==> src/rtl/rtcalarm_bank.sv <==
// Bank of daily BCD time-of-day alarms with per-channel one-shot mode and snooze re-arm.
// Trips are qualified by a seconds tick derived from changes of i_now.
module rtcalarm_bank #(
    parameter int NALARMS     = 4,
    parameter int LGN         = 2,
    parameter int SNOOZE_SECS = 300,
    parameter int LGSNOOZE    = 10
) (
    input  logic               i_clk,
    input  logic               i_reset,
    input  logic [21:0]        i_now,
    input  logic               i_wr,
    input  logic [LGN-1:0]     i_addr,
    input  logic               i_enable,
    input  logic               i_oneshot,
    input  logic               i_clear,
    input  logic               i_snooze,
    input  logic [21:0]        i_when,
    input  logic [2:0]         i_valid,
    output logic [31:0]        o_data,
    output logic [NALARMS-1:0] o_tripped,
    output logic               o_alarm
);

    localparam logic [LGSNOOZE-1:0] SnoozeLoad = LGSNOOZE'(SNOOZE_SECS);
    localparam logic [LGSNOOZE-1:0] SnoozeOne  = LGSNOOZE'(1);

    logic [21:0]         was;
    logic                tick;
    logic [NALARMS-1:0]  enabled, enabled_nxt;
    logic [NALARMS-1:0]  oneshot, oneshot_nxt;
    logic [NALARMS-1:0]  tripped, tripped_nxt;
    logic [NALARMS-1:0]  sel, match_trip, snz_trip;
    logic [21:0]         alarm_time     [NALARMS];
    logic [21:0]         alarm_time_nxt [NALARMS];
    logic [LGSNOOZE-1:0] snz            [NALARMS];
    logic [LGSNOOZE-1:0] snz_nxt        [NALARMS];
    logic [31:0]         rd_data;

    always_comb begin
        tick        = (i_now != was);
        enabled_nxt = enabled;
        oneshot_nxt = oneshot;
        tripped_nxt = tripped;
        sel         = '0;
        match_trip  = '0;
        snz_trip    = '0;
        rd_data     = '0;
        for (int k = 0; k < NALARMS; k++) begin
            alarm_time_nxt[k] = alarm_time[k];
            snz_nxt[k]        = snz[k];
            sel[k]        = i_wr && (i_addr == LGN'(k));
            match_trip[k] = tick && enabled[k] && (i_now == alarm_time[k]);
            snz_trip[k]   = tick && (snz[k] == SnoozeOne);

            if (match_trip[k] && oneshot[k]) enabled_nxt[k] = 1'b0;
            // Field writes land even when a trip happens in the same cycle
            if (sel[k]) begin
                enabled_nxt[k] = i_enable;
                oneshot_nxt[k] = i_oneshot;
                if (i_valid[0]) alarm_time_nxt[k][7:0]   = i_when[7:0];
                if (i_valid[1]) alarm_time_nxt[k][15:8]  = i_when[15:8];
                if (i_valid[2]) alarm_time_nxt[k][21:16] = i_when[21:16];
            end

            if (tick && (snz[k] > SnoozeOne)) snz_nxt[k] = snz[k] - SnoozeOne;

            if (match_trip[k] || snz_trip[k]) begin
                tripped_nxt[k] = 1'b1;
                if (snz_trip[k]) snz_nxt[k] = '0;
            end else if (sel[k] && i_clear) begin
                tripped_nxt[k] = 1'b0;
                snz_nxt[k]     = '0;
            end else if (sel[k] && i_snooze && tripped[k]) begin
                tripped_nxt[k] = 1'b0;
                snz_nxt[k]     = SnoozeLoad;
            end

            if (i_addr == LGN'(k)) begin
                rd_data = {6'h0, tripped[k], enabled[k], oneshot[k], (snz[k] != '0),
                           alarm_time[k]};
            end
        end
    end

    always_ff @(posedge i_clk) begin
        if (i_reset) begin
            was     <= '0;
            enabled <= '0;
            oneshot <= '0;
            tripped <= '0;
            o_data  <= '0;
            for (int k = 0; k < NALARMS; k++) begin
                alarm_time[k] <= '0;
                snz[k]        <= '0;
            end
        end else begin
            was     <= i_now;
            enabled <= enabled_nxt;
            oneshot <= oneshot_nxt;
            tripped <= tripped_nxt;
            o_data  <= rd_data;
            for (int k = 0; k < NALARMS; k++) begin
                alarm_time[k] <= alarm_time_nxt[k];
                snz[k]        <= snz_nxt[k];
            end
        end
    end

    assign o_tripped = tripped;
    assign o_alarm   = |tripped;

endmodule

==> config.mk <==
export PLATFORM = ihp-sg13g2
export DESIGN_NAME = rtcalarm_bank
export DESIGN_NICKNAME = d
export VERILOG_FILES = /design/src/rtl/rtcalarm_bank.sv
export SDC_FILE = /design/constraint.sdc
export NUM_CORES = 1
export LEC_CHECK = 0
export BUFFER_PORTS_ARGS = -buffer_cell sg13g2_buf_2
export CORE_MARGIN = 20
export CORE_UTILIZATION = 57
export CTS_BUF_LIST = sg13g2_buf_16
export CTS_CLUSTER_DIAMETER = 150
export DETAILED_ROUTE_END_ITERATION = 16
export PLACE_DENSITY = 0.89
export SYNTH_ARGS = -nofsm -noshare
export SYNTH_HDL_FRONTEND = slang
export SYNTH_SLANG_ARGS = --single-unit
==> constraint.sdc <==
create_clock -name i_clk -period 2.07 [get_ports i_clk]
set_clock_uncertainty 0.15 [all_clocks]
set_input_delay 0 -clock i_clk [delete_from_list [all_inputs] [get_ports i_clk]]
set_output_delay 0 -clock i_clk [all_outputs]
set_load 0.005 [all_outputs]
==> results of run 1 <==
-- sequential cells by signal (all words and copies together) (netlist names) --
register / flops
enabled: 4
alarm_time: 88
was: 22
o_tripped: 4
o_data: 26
oneshot: 4
snz: 40
-- where the power goes --
group / internal (µW) / switching [µW]
clock: 3430 / 1350
sequential: 5420 / 202
combinational: 858 / 960
-- stage by stage --
| stage | instance area [µm²] | utilization [%] | power (µW) | setup slack [ns] | hold slack [ns] |
|---|---|---|---|---|---|
| 2_1_floorplan | 19800 | - | 6930 | 0.616 | -0.0442 |
| 3_3_place_gp | 20000 | 64.3 | 7230 | 0.239 | 0.0443 |
| 3_5_place_dp | 20000 | 64.3 | 7300 | 0.208 | 0.0516 |
| 4_1_cts | 23300 | 74.9 | 12200 | 0.0220 | 0.104 |
| 5_1_grt | 23300 | 74.9 | 12600 | 0.0107 | 0.107 |
| 6_report | 23300 | 74.9 | 12200 | 0.105 | 0.125 |
-- final timing paths --
| path | start | to | slack [ns] | cells after the start |
|---|---|---|---|---|
| max | i_wr | alarm_time[0][21] | 0.10 | 10 |
| min | i_reset | snz[1][0] | 0.13 | 3 |
| max reg2reg | was[9] | snz[1][4] | 0.22 | 9 |
| min reg2reg | snz[1][9] | snz[1][9] | 0.15 | 2 |
-- layout make-up --
class                   count  share of cell area (%)
flip-flops and latches    188                    39.5
multi-input cells         753                    34.8
clock inverters             4                  0.0933
inverters                  15                   0.350
clock buffers              49                    9.53
repair buffers            210                    9.72
tie cells                 194                    6.04
-- worst max-delay path: cells and delay by family --
| family | cells | cell delay [ns] |
|---|---|---|
| AOI/OAI and AO/OA | 1 | 0.07 |
| buffers and inverters | 5 | 1.35 |
| and+or+nand+nor | 4 | 0.55 |
-- cells by family after synthesis --
family | after synthesis
and+or+nand+nor | 441
other | 2
DFF | 188
buffers and inverters | 104
muxes | 29
xor gates and xnor gates | 132
AOI/OAI and AO/OA | 151
-- cells in the final DEF (no fill, tap or decap), types with 9 or more instances in the layout --
master and instances:
nor2b_1 36, and2_1 46, tiehi 188, dlygate4sd3_1 64, buf_1 56, nand2_1 212, xnor2_1 56, a21oi_1 128
inv_1 19, nor4_1 33, nand4_1 19, buf_2 90, xor2_1 76, dfrbpq_1 188, o21ai_1 9, nor2_1 33
nor3_1 21, mux4_1 25, buf_16 49, nand2b_1 10
-- routing by layer --
metal / up-vias / GRT usage, % / wire, µm
Metal1: 4211 / - / -
Metal5: - / 0 / 122
Metal3: 495 / 17.1 / 17500
Metal4: 17 / 0.852 / 3240
Metal2: 4091 / 30.1 / 21600
-- what timing repair did --
action                                 CTS  global route
endpoints found under the hold margin  150             0
setup endpoints to repair                0             1
hold buffers                            64             0
gates resized for setup                  0             2
setup buffers                            0             2
==> impl_metrics.csv, run 1 <==
group,metric,value,unit
timing,maxSlewViolCount,0,
yosys,synth_cell_type_count,37,
timing,max_clock_freq,509,MHz
grt,grt_pass1_vias,8690,
setup_path,critPathLaunchType,"primary input",
yosys,synthSimpleGateAreaFrac,20.4,%
cts,cts_buffers,49,
cts,cts_buffer_depth,3,
routing,drc_errors,0,
yosys,muxShareOfSynthArea,5.58,%
routing,drt_iter0_drc,607,
cts,cts_sinks,188,
yosys,yosysMostFrequentCell,"nand2_1",
yosys,synthTopCellsByArea,"dfrbpq_1 (50%), nand2_1 (8.4%), a21oi_1 (6.3%)",
routing,dr.pass1.iters,5,
setup_path,max_stage_delay,0.39,ns
finish,fin_cells,1413,
setup_path,crit_chain,"dlygate4sd3_1 -> buf_2 -> nor2b_2 -> nor2b_2 -> buf_2 -> and2_1 -> nand2_1 -> dlygate4sd3_1 -> a21oi_1 -> dlygate4sd3_1",
routing,postRouteAntennaNets,0,
floorplanning,core-area,31100,µm²
timing,finalCritPeriodShare,94.9,%
finish,seq_area,9210,µm²
timing,max_slew.worst_pin.slew,0.409,ns
routing,drt_wl_total,42500,µm
setup_path,worstPathRequired,2.09,ns
outcome,status,"finished with violations",
timing,drv_fanout,1,
routing,via_count,8814,
floorplanning,row_count,46,
finish,drive_gt1_share,10.5,%
yosys,syn_area,18400,µm²
power_and_ir_drop,peakVddDrop,5.63,mV
yosys,yosysWarningCount,1,
finish,multi_input_area,8110,µm²
floorplanning,tap_cells,0,
cts,cts_tree,"done",
yosys,synth_commonest_cells,"nand2_1 (212), dfrbpq_1 (188), a21oi_1 (128)",
power_and_ir_drop,power.density,524,nW/µm²
timing,setup-violations-final,0,
outcome,violations,"max-fanout violations",
place,dp_hpwl,29500,µm
cts,insertion_delay,0.29,ns
timing,setup_tns,0,ns
setup_path,worstSetupEndpointType,"flop",
yosys,synth-seq-cells,188,
finish,syn_to_final_growth,26.9,%
setup_path,crit_fanout,6,
place,io_buffers,86,
finish,num-fill-cells,1188,
setup_path,cp_common_cell,"dlygate4sd3_1",
floorplanning,initial_core_util,59.0,%
yosys,syn_inst,1047,
setup_path,critical_path_class,"primary input to flop",
floorplanning,fp.dieW,220,µm
timing,rsz0062_at_grt,"false",
grt,antenna_found_initial,0,
cts,htree_levels,5,
floorplanning,pin_count,93,
yosys,synth_top_area_cell,"dfrbpq_1",
power_and_ir_drop,p_leak,0.684,µW
hold_path,hp-class,"primary input to flop",
setup_path,cp_slowest_cell,"dlygate4sd3_1",
grt,gr-total-overflow,0,
yosys,synth_comb_area_leader,"simple AND/OR/NAND/NOR gates",
yosys,synth-main-ff-cell,"dfrbpq_1",
yosys,synth_xor_area_share,10.4,%
finish,diodes,0,
place,place.gp.congestion,0.521,
routing,wl_per_cell,30.1,µm
finish,nets,1467,
run,max_cap_viol_count,0,
timing,slew-limit-headroom,83.7,%
yosys,synth_top_area_share,50.1,%
place,placed_cells,1294,
floorplanning,die_h,220,µm
yosys,postSynthAreaPerCell,17.5,µm²
yosys,yosysSeqAreaShare,50.1,%
yosys,synth_compound_area_share,7.71,%
setup_path,worstPathArrival,1.98,ns
cts,cts.reportedPaths.clkPinSlew,0.02,ns
floorplanning,die-area,48200,µm²
grt,grt_start_max_net_pins,17,
grt,track_usage,11.6,%
routing,vias_per_cell,6.24,
grt,grt_pass1_wl,64100,µm
timing,finalHoldViolCount,0,
cts,cts-root-buf,"buf_16",
timing,finalCriticalPeriod,1.97,ns
Power figures use the tool's default switching activity.
==> run 2, diff against run 1 <==
Settings changed: CORE_MARGIN 20 to default, CORE_UTILIZATION 57 to 50, PLACE_DENSITY 0.89 to 0.8.
==> impl_metrics.csv, run 2 (synthesis results as in run 1) <==
group,metric,value,unit
floorplanning,initial_core_util,50.9,%
grt,grt_pass1_vias,8586,
setup_path,crit_chain,"buf_2 -> dlygate4sd3_1 -> and2_1 -> buf_1 -> and2_1 -> nand2_1 -> dlygate4sd3_1 -> a21oi_1 -> dlygate4sd3_1",
routing,via_count,8418,
grt,antenna_found_initial,0,
cts,htree_levels,5,
setup_path,cp_common_cell,"dlygate4sd3_1",
grt,grt_pass1_wl,61900,µm
place,placed_cells,1296,
setup_path,max_stage_delay,0.42,ns
setup_path,critPathLaunchType,"primary input",
cts,cts_buffer_depth,3,
hold_path,hp-class,"primary input to flop",
floorplanning,core-area,36100,µm²
cts,cts_sinks,188,
finish,regMostFlops,"alarm_time",
routing,dr_wl_metal3,17200,µm
setup_path,crit_fanout,6,
finish,largest_reg_flops,88,
finish,diodes,0,
routing,postRouteAntennaNets,0,
setup_path,critical_path_class,"primary input to flop",
timing,drv_fanout,1,
place,dp_hpwl,29700,µm
setup_path,worstSetupEndpointType,"flop",
timing,max_slew.worst_pin.slew,0.469,ns
power_and_ir_drop,p_leak,0.958,µW
outcome,violations,"max-fanout violations",
timing,finalHoldWorstSlack,0.0308,ns
place,io_buffers,86,
routing,drc_errors,0,
cts,insertion_delay,0.30,ns
finish,mostFrequentLayoutCell,"nand2_1",
setup_path,worstPathArrival,1.99,ns
routing,dr.pass1.iters,5,
grt,track_usage,10.5,%
timing,setup_tns,0,ns
cts,cts.reportedPaths.clkPinSlew,0.02,ns
timing,finalCritPeriodShare,94.6,%
finish,drive_gt1_share,10.2,%
timing,setup-violations-final,0,
setup_path,cp_slowest_cell,"dlygate4sd3_1",
grt,grt_start_max_net_pins,17,
setup_path,critPathTopFamily,"buffers and inverters",
timing,max_clock_freq,511,MHz
floorplanning,row_count,50,
run,max_cap_viol_count,0,
finish,final_cell_mix,"nand2_1 (212), dfrbpq_1 (188), tiehi (188), a21oi_1 (128), buf_2 (89)",
floorplanning,fp.dieW,227,µm
floorplanning,pin_count,93,
grt,gr-total-overflow,0,
routing,vias_per_cell,5.89,
finish,syn_to_final_growth,28.3,%
place,place.gp.congestion,0.528,
setup_path,worstPathRequired,2.10,ns
power_and_ir_drop,power.density,517,nW/µm²
finish,largestRegisters,"alarm_time x88, snz x40, o_data x26",
floorplanning,die-area,51400,µm²
floorplanning,die_h,227,µm
outcome,status,"finished with violations",
routing,drt_wl_total,40300,µm
cts,cts_tree,"done",
power_and_ir_drop,peakVddDrop,10.4,mV
finish,fin_cells,1428,
cts,post-cts-setup-buffers,0,
finish,nets,1482,
timing,rsz0062_at_grt,"false",
floorplanning,tap_cells,0,
routing,drt-metal2-wl,21400,µm
timing,finalHoldViolCount,0,
cts,cts-root-buf,"buf_16",
routing,drt_iter0_drc,651,
timing,finalCriticalPeriod,1.96,ns
finish,num-fill-cells,1675,
cts,cts_buffers,49,
routing,route.metal4.wl,1640,µm
timing,slew-limit-headroom,81.3,%
timing,maxSlewViolCount,0,
routing,wl_per_cell,28.2,µm
setup_path,cp_num_buf_inv,5,
==> run 2: cell count changes in the layout (fill, tap and decap cells not counted) <==
cell / delta
buf_1: +1
nor2b_2: -1
buf_2: -1
dlygate4sd3_1: +15
nor2b_1: +1
==> run 2: what timing repair did <==
action	CTS	global route
setup endpoints to repair	0	3
hold buffers	75	4
endpoints found under the hold margin	144	5
resized for setup	0	3
==> run 2: area by class of cell <==
class	count	area, µm²	area share, %
clock inverters	4	21.8	0.0924
repair buffers	225	2510	10.7
clock buffers	49	2220	9.43
multi-input cells	753	8110	34.4
flip-flops and latches	188	9210	39.1
tie cells	194	1410	5.97
inverters	15	81.6	0.346
==> run 2: final timing paths <==
path,from,end,slack (ns),cells after the start
setup / recovery,i_addr[0],alarm_time[1][16],0.11,9
hold / removal,i_addr[0],oneshot[3],0.03,5
setup reg to reg,was[5],snz[3][7],0.21,9
hold reg to reg,snz[0][6],snz[0][6],0.16,2
==> run 2: through the flow <==
step	area [µm²]	setup slack, ns	power [µW]	utilization, %
final	23600	0.112	12200	65.3
after global routing	23600	0.0503	12600	65.3
after CTS	23500	0.0285	12200	65.1
after detailed placement	20000	0.146	7300	55.5
after global placement	20000	0.228	7240	55.5
after floorplan	19800	0.616	6930	-
==> run 2: report_power, final <==
| group | total [µW] | switching [µW] | internal (µW) |
|---|---|---|---|
| Sequential | 5620 | 203 | 5420 |
| Clock | 4770 | 1340 | 3430 |
| Combinational | 1790 | 919 | 866 |
| Total | 12200 | 2460 | 9710 |
==> run 2: layer usage <==
layer	vias up	track usage, %	share of wire [%]
Metal1	4238	-	-
Metal2	3867	26.8	53
Metal5	-	0	0.29
Metal3	304	16.1	43
Metal4	9	0.0681	4.1
==> run 2: worst reg2reg max path, delay by kind of cell (launching register included) <==
kind	cells	stage delay [ns]
xor gates and xnor gates	2	0.22
buffers and inverters	2	0.38
DFF	1	0.18
and+or+nand+nor	5	0.81
==> run 3, diff against run 2 <==
Settings changed: CELL_PAD_IN_SITES_DETAIL_PLACEMENT from default to 1, CELL_PAD_IN_SITES_GLOBAL_PLACEMENT from default to 2, CORE_UTILIZATION 50 to 41, PLACE_DENSITY 0.8 to 0.92.
==> impl_metrics.csv, run 3 (synthesis results as in run 1) <==
group,metric,value,unit
outcome,status,"finished with violations",
outcome,violations,"max-fanout violations",
cts,insertion_delay,0.29,ns
place,dp_hpwl,32200,µm
timing,slew-limit-headroom,82.4,%
routing,drc_errors,0,
routing,via_count,8048,
grt,grt_start_max_net_pins,17,
finish,mostFrequentLayoutCell,"nand2_1",
setup_path,critPathTopFamily,"buffers and inverters",
cts,cts.reportedPaths.clkPinSlew,0.02,ns
finish,diodes,0,
setup_path,critical_path_class,"primary input to flop",
hold_path,hold_start,"i_addr[0]",
grt,grt_pass1_vias,8775,
setup_path,rr_worst_depth,7,
routing,drt_iter0_drc,406,
grt,grt_pass1_wl,63700,µm
timing,setup-violations-final,0,
floorplanning,die_h,247,µm
timing,finalHoldViolCount,0,
floorplanning,pin_count,93,
setup_path,timing.rr.end,"snz[0][3]",
cts,cts_tree,"done",
cts,cts-root-buf,"buf_16",
floorplanning,fp.dieW,247,µm
floorplanning,row_count,55,
finish,final_cell_mix,"nand2_1 (212), dfrbpq_1 (188), tiehi (188), a21oi_1 (128), buf_2 (89)",
timing,max_slew.worst_pin.slew,0.440,ns
setup_path,crit_chain,"dlygate4sd3_1 -> buf_2 -> nor2b_1 -> and2_2 -> buf_1 -> and2_2 -> nand2_1 -> dlygate4sd3_1 -> a21oi_1 -> dlygate4sd3_1",
grt,antenna_found_initial,0,
place,io_buffers,86,
routing,wl_per_cell,29.7,µm
power_and_ir_drop,p_leak,1.31,µW
finish,largest_reg_flops,88,
hold_path,hold_depth,5,
cts,cts_sinks,188,
routing,postRouteAntennaNets,0,
grt,gr-total-overflow,0,
setup_path,max_stage_delay,0.39,ns
cts,htree_levels,5,
cts,cts_buffers,49,
timing,finalCriticalPeriod,1.97,ns
hold_path,hold_end,"oneshot[1]",
cts,cts_buffer_depth,3,
floorplanning,core-area,43900,µm²
floorplanning,initial_core_util,41.8,%
setup_path,r2r_start,"alarm_time[0][2]",
timing,drv_fanout,1,
setup_path,worstPathRequired,2.09,ns
hold_path,hp-class,"primary input to flop",
place,place.gp.congestion,0.471,
timing,finalCritPeriodShare,95.1,%
setup_path,cp_slowest_cell,"dlygate4sd3_1",
grt,track_usage,9.16,%
finish,nets,1463,
power_and_ir_drop,peakVddDrop,11.4,mV
timing,maxSlewViolCount,0,
routing,drt_wl_total,41800,µm
floorplanning,tap_cells,0,
finish,largestRegisters,"alarm_time x88, snz x40, o_data x26",
routing,dr.pass1.iters,4,
setup_path,cp_num_buf_inv,5,
finish,syn_to_final_growth,26.8,%
finish,drive_gt1_share,10.6,%
timing,finalHoldWorstSlack,0.0661,ns
setup_path,crit_fanout,6,
routing,vias_per_cell,5.71,
setup_path,worstPathArrival,1.99,ns
power_and_ir_drop,power.density,523,nW/µm²
run,max_cap_viol_count,0,
timing,rsz0062_at_grt,"false",
timing,setup_tns,0,ns
timing,max_clock_freq,508,MHz
setup_path,critPathLaunchType,"primary input",
finish,regMostFlops,"alarm_time",
setup_path,worstSetupEndpointType,"flop",
floorplanning,die-area,60900,µm²
setup_path,cp_common_cell,"dlygate4sd3_1",
setup_path,regToRegSetupSlack,0.19,ns
## run 3: worst max path at each step
stage,from,endpoint,slack [ns],cells past startpoint
after detailed placement,was[17],snz[1][4],0.22,9
after floorplan,snz[0][1],snz[0][6],0.62,9
after CTS,i_wr,alarm_time[1][20],0.02,10
after global placement,was[17],snz[1][4],0.25,9
after global routing,i_now[9],snz[0][3],0.03,10
final,i_wr,alarm_time[1][20],0.10,10
## run 3: area by class of cell
class,instances,area (µm²)
tie,194,1410
clock inverter,4,21.8
clock buffer,49,2220
fill,2833,20600
inverter,15,81.6
sequential,188,9210
timing repair buffer,206,2240
multi-input combinational,753,8110
## run 3: worst min-delay path, delay by kind of cell
family          cells  cell delay, ns
buf+inv             2            0.21
simple gates        2            0.21
compound gates      1            0.05
## run 3: report_power, final
part,internal (µW),switching [µW]
logic,855,939
registers,5420,198
clock network,3430,1350
## run 3: through the flow
stage / total power [µW] / cells / util, % / setup WS (ns) / area [µm²]
6_report: 12200 / 1409 / 53.1 / 0.101 / 23300
3_5_place_dp: 7340 / 1293 / 45.6 / 0.223 / 20000
3_3_place_gp: 7290 / 1293 / 45.6 / 0.245 / 20000
2_1_floorplan: 6930 / 1239 / - / 0.616 / 19800
4_1_cts: 12200 / 1407 / 53.0 / 0.0162 / 23300
5_1_grt: 12600 / 1409 / 53.1 / 0.0281 / 23300
## run 3: repair_timing
| item | 4_1_cts | 5_1_grt |
|---|---|---|
| setup buffers | 0 | 2 |
| hold buffers | 61 | 0 |
| resized for setup | 0 | 3 |
| endpoints found under the hold margin | 141 | 0 |
| endpoints found under the setup margin | 0 | 2 |
## run 3: metal layers
| metal | global-route usage, % | vias up | wire length [µm] |
|---|---|---|---|
| Metal2 | 23.9 | 3741 | 23400 |
| Metal4 | 0 | 2 | 782 |
| Metal5 | 0 | - | 14 |
| Metal3 | 13.8 | 111 | 17600 |
| Metal1 | - | 4194 | - |
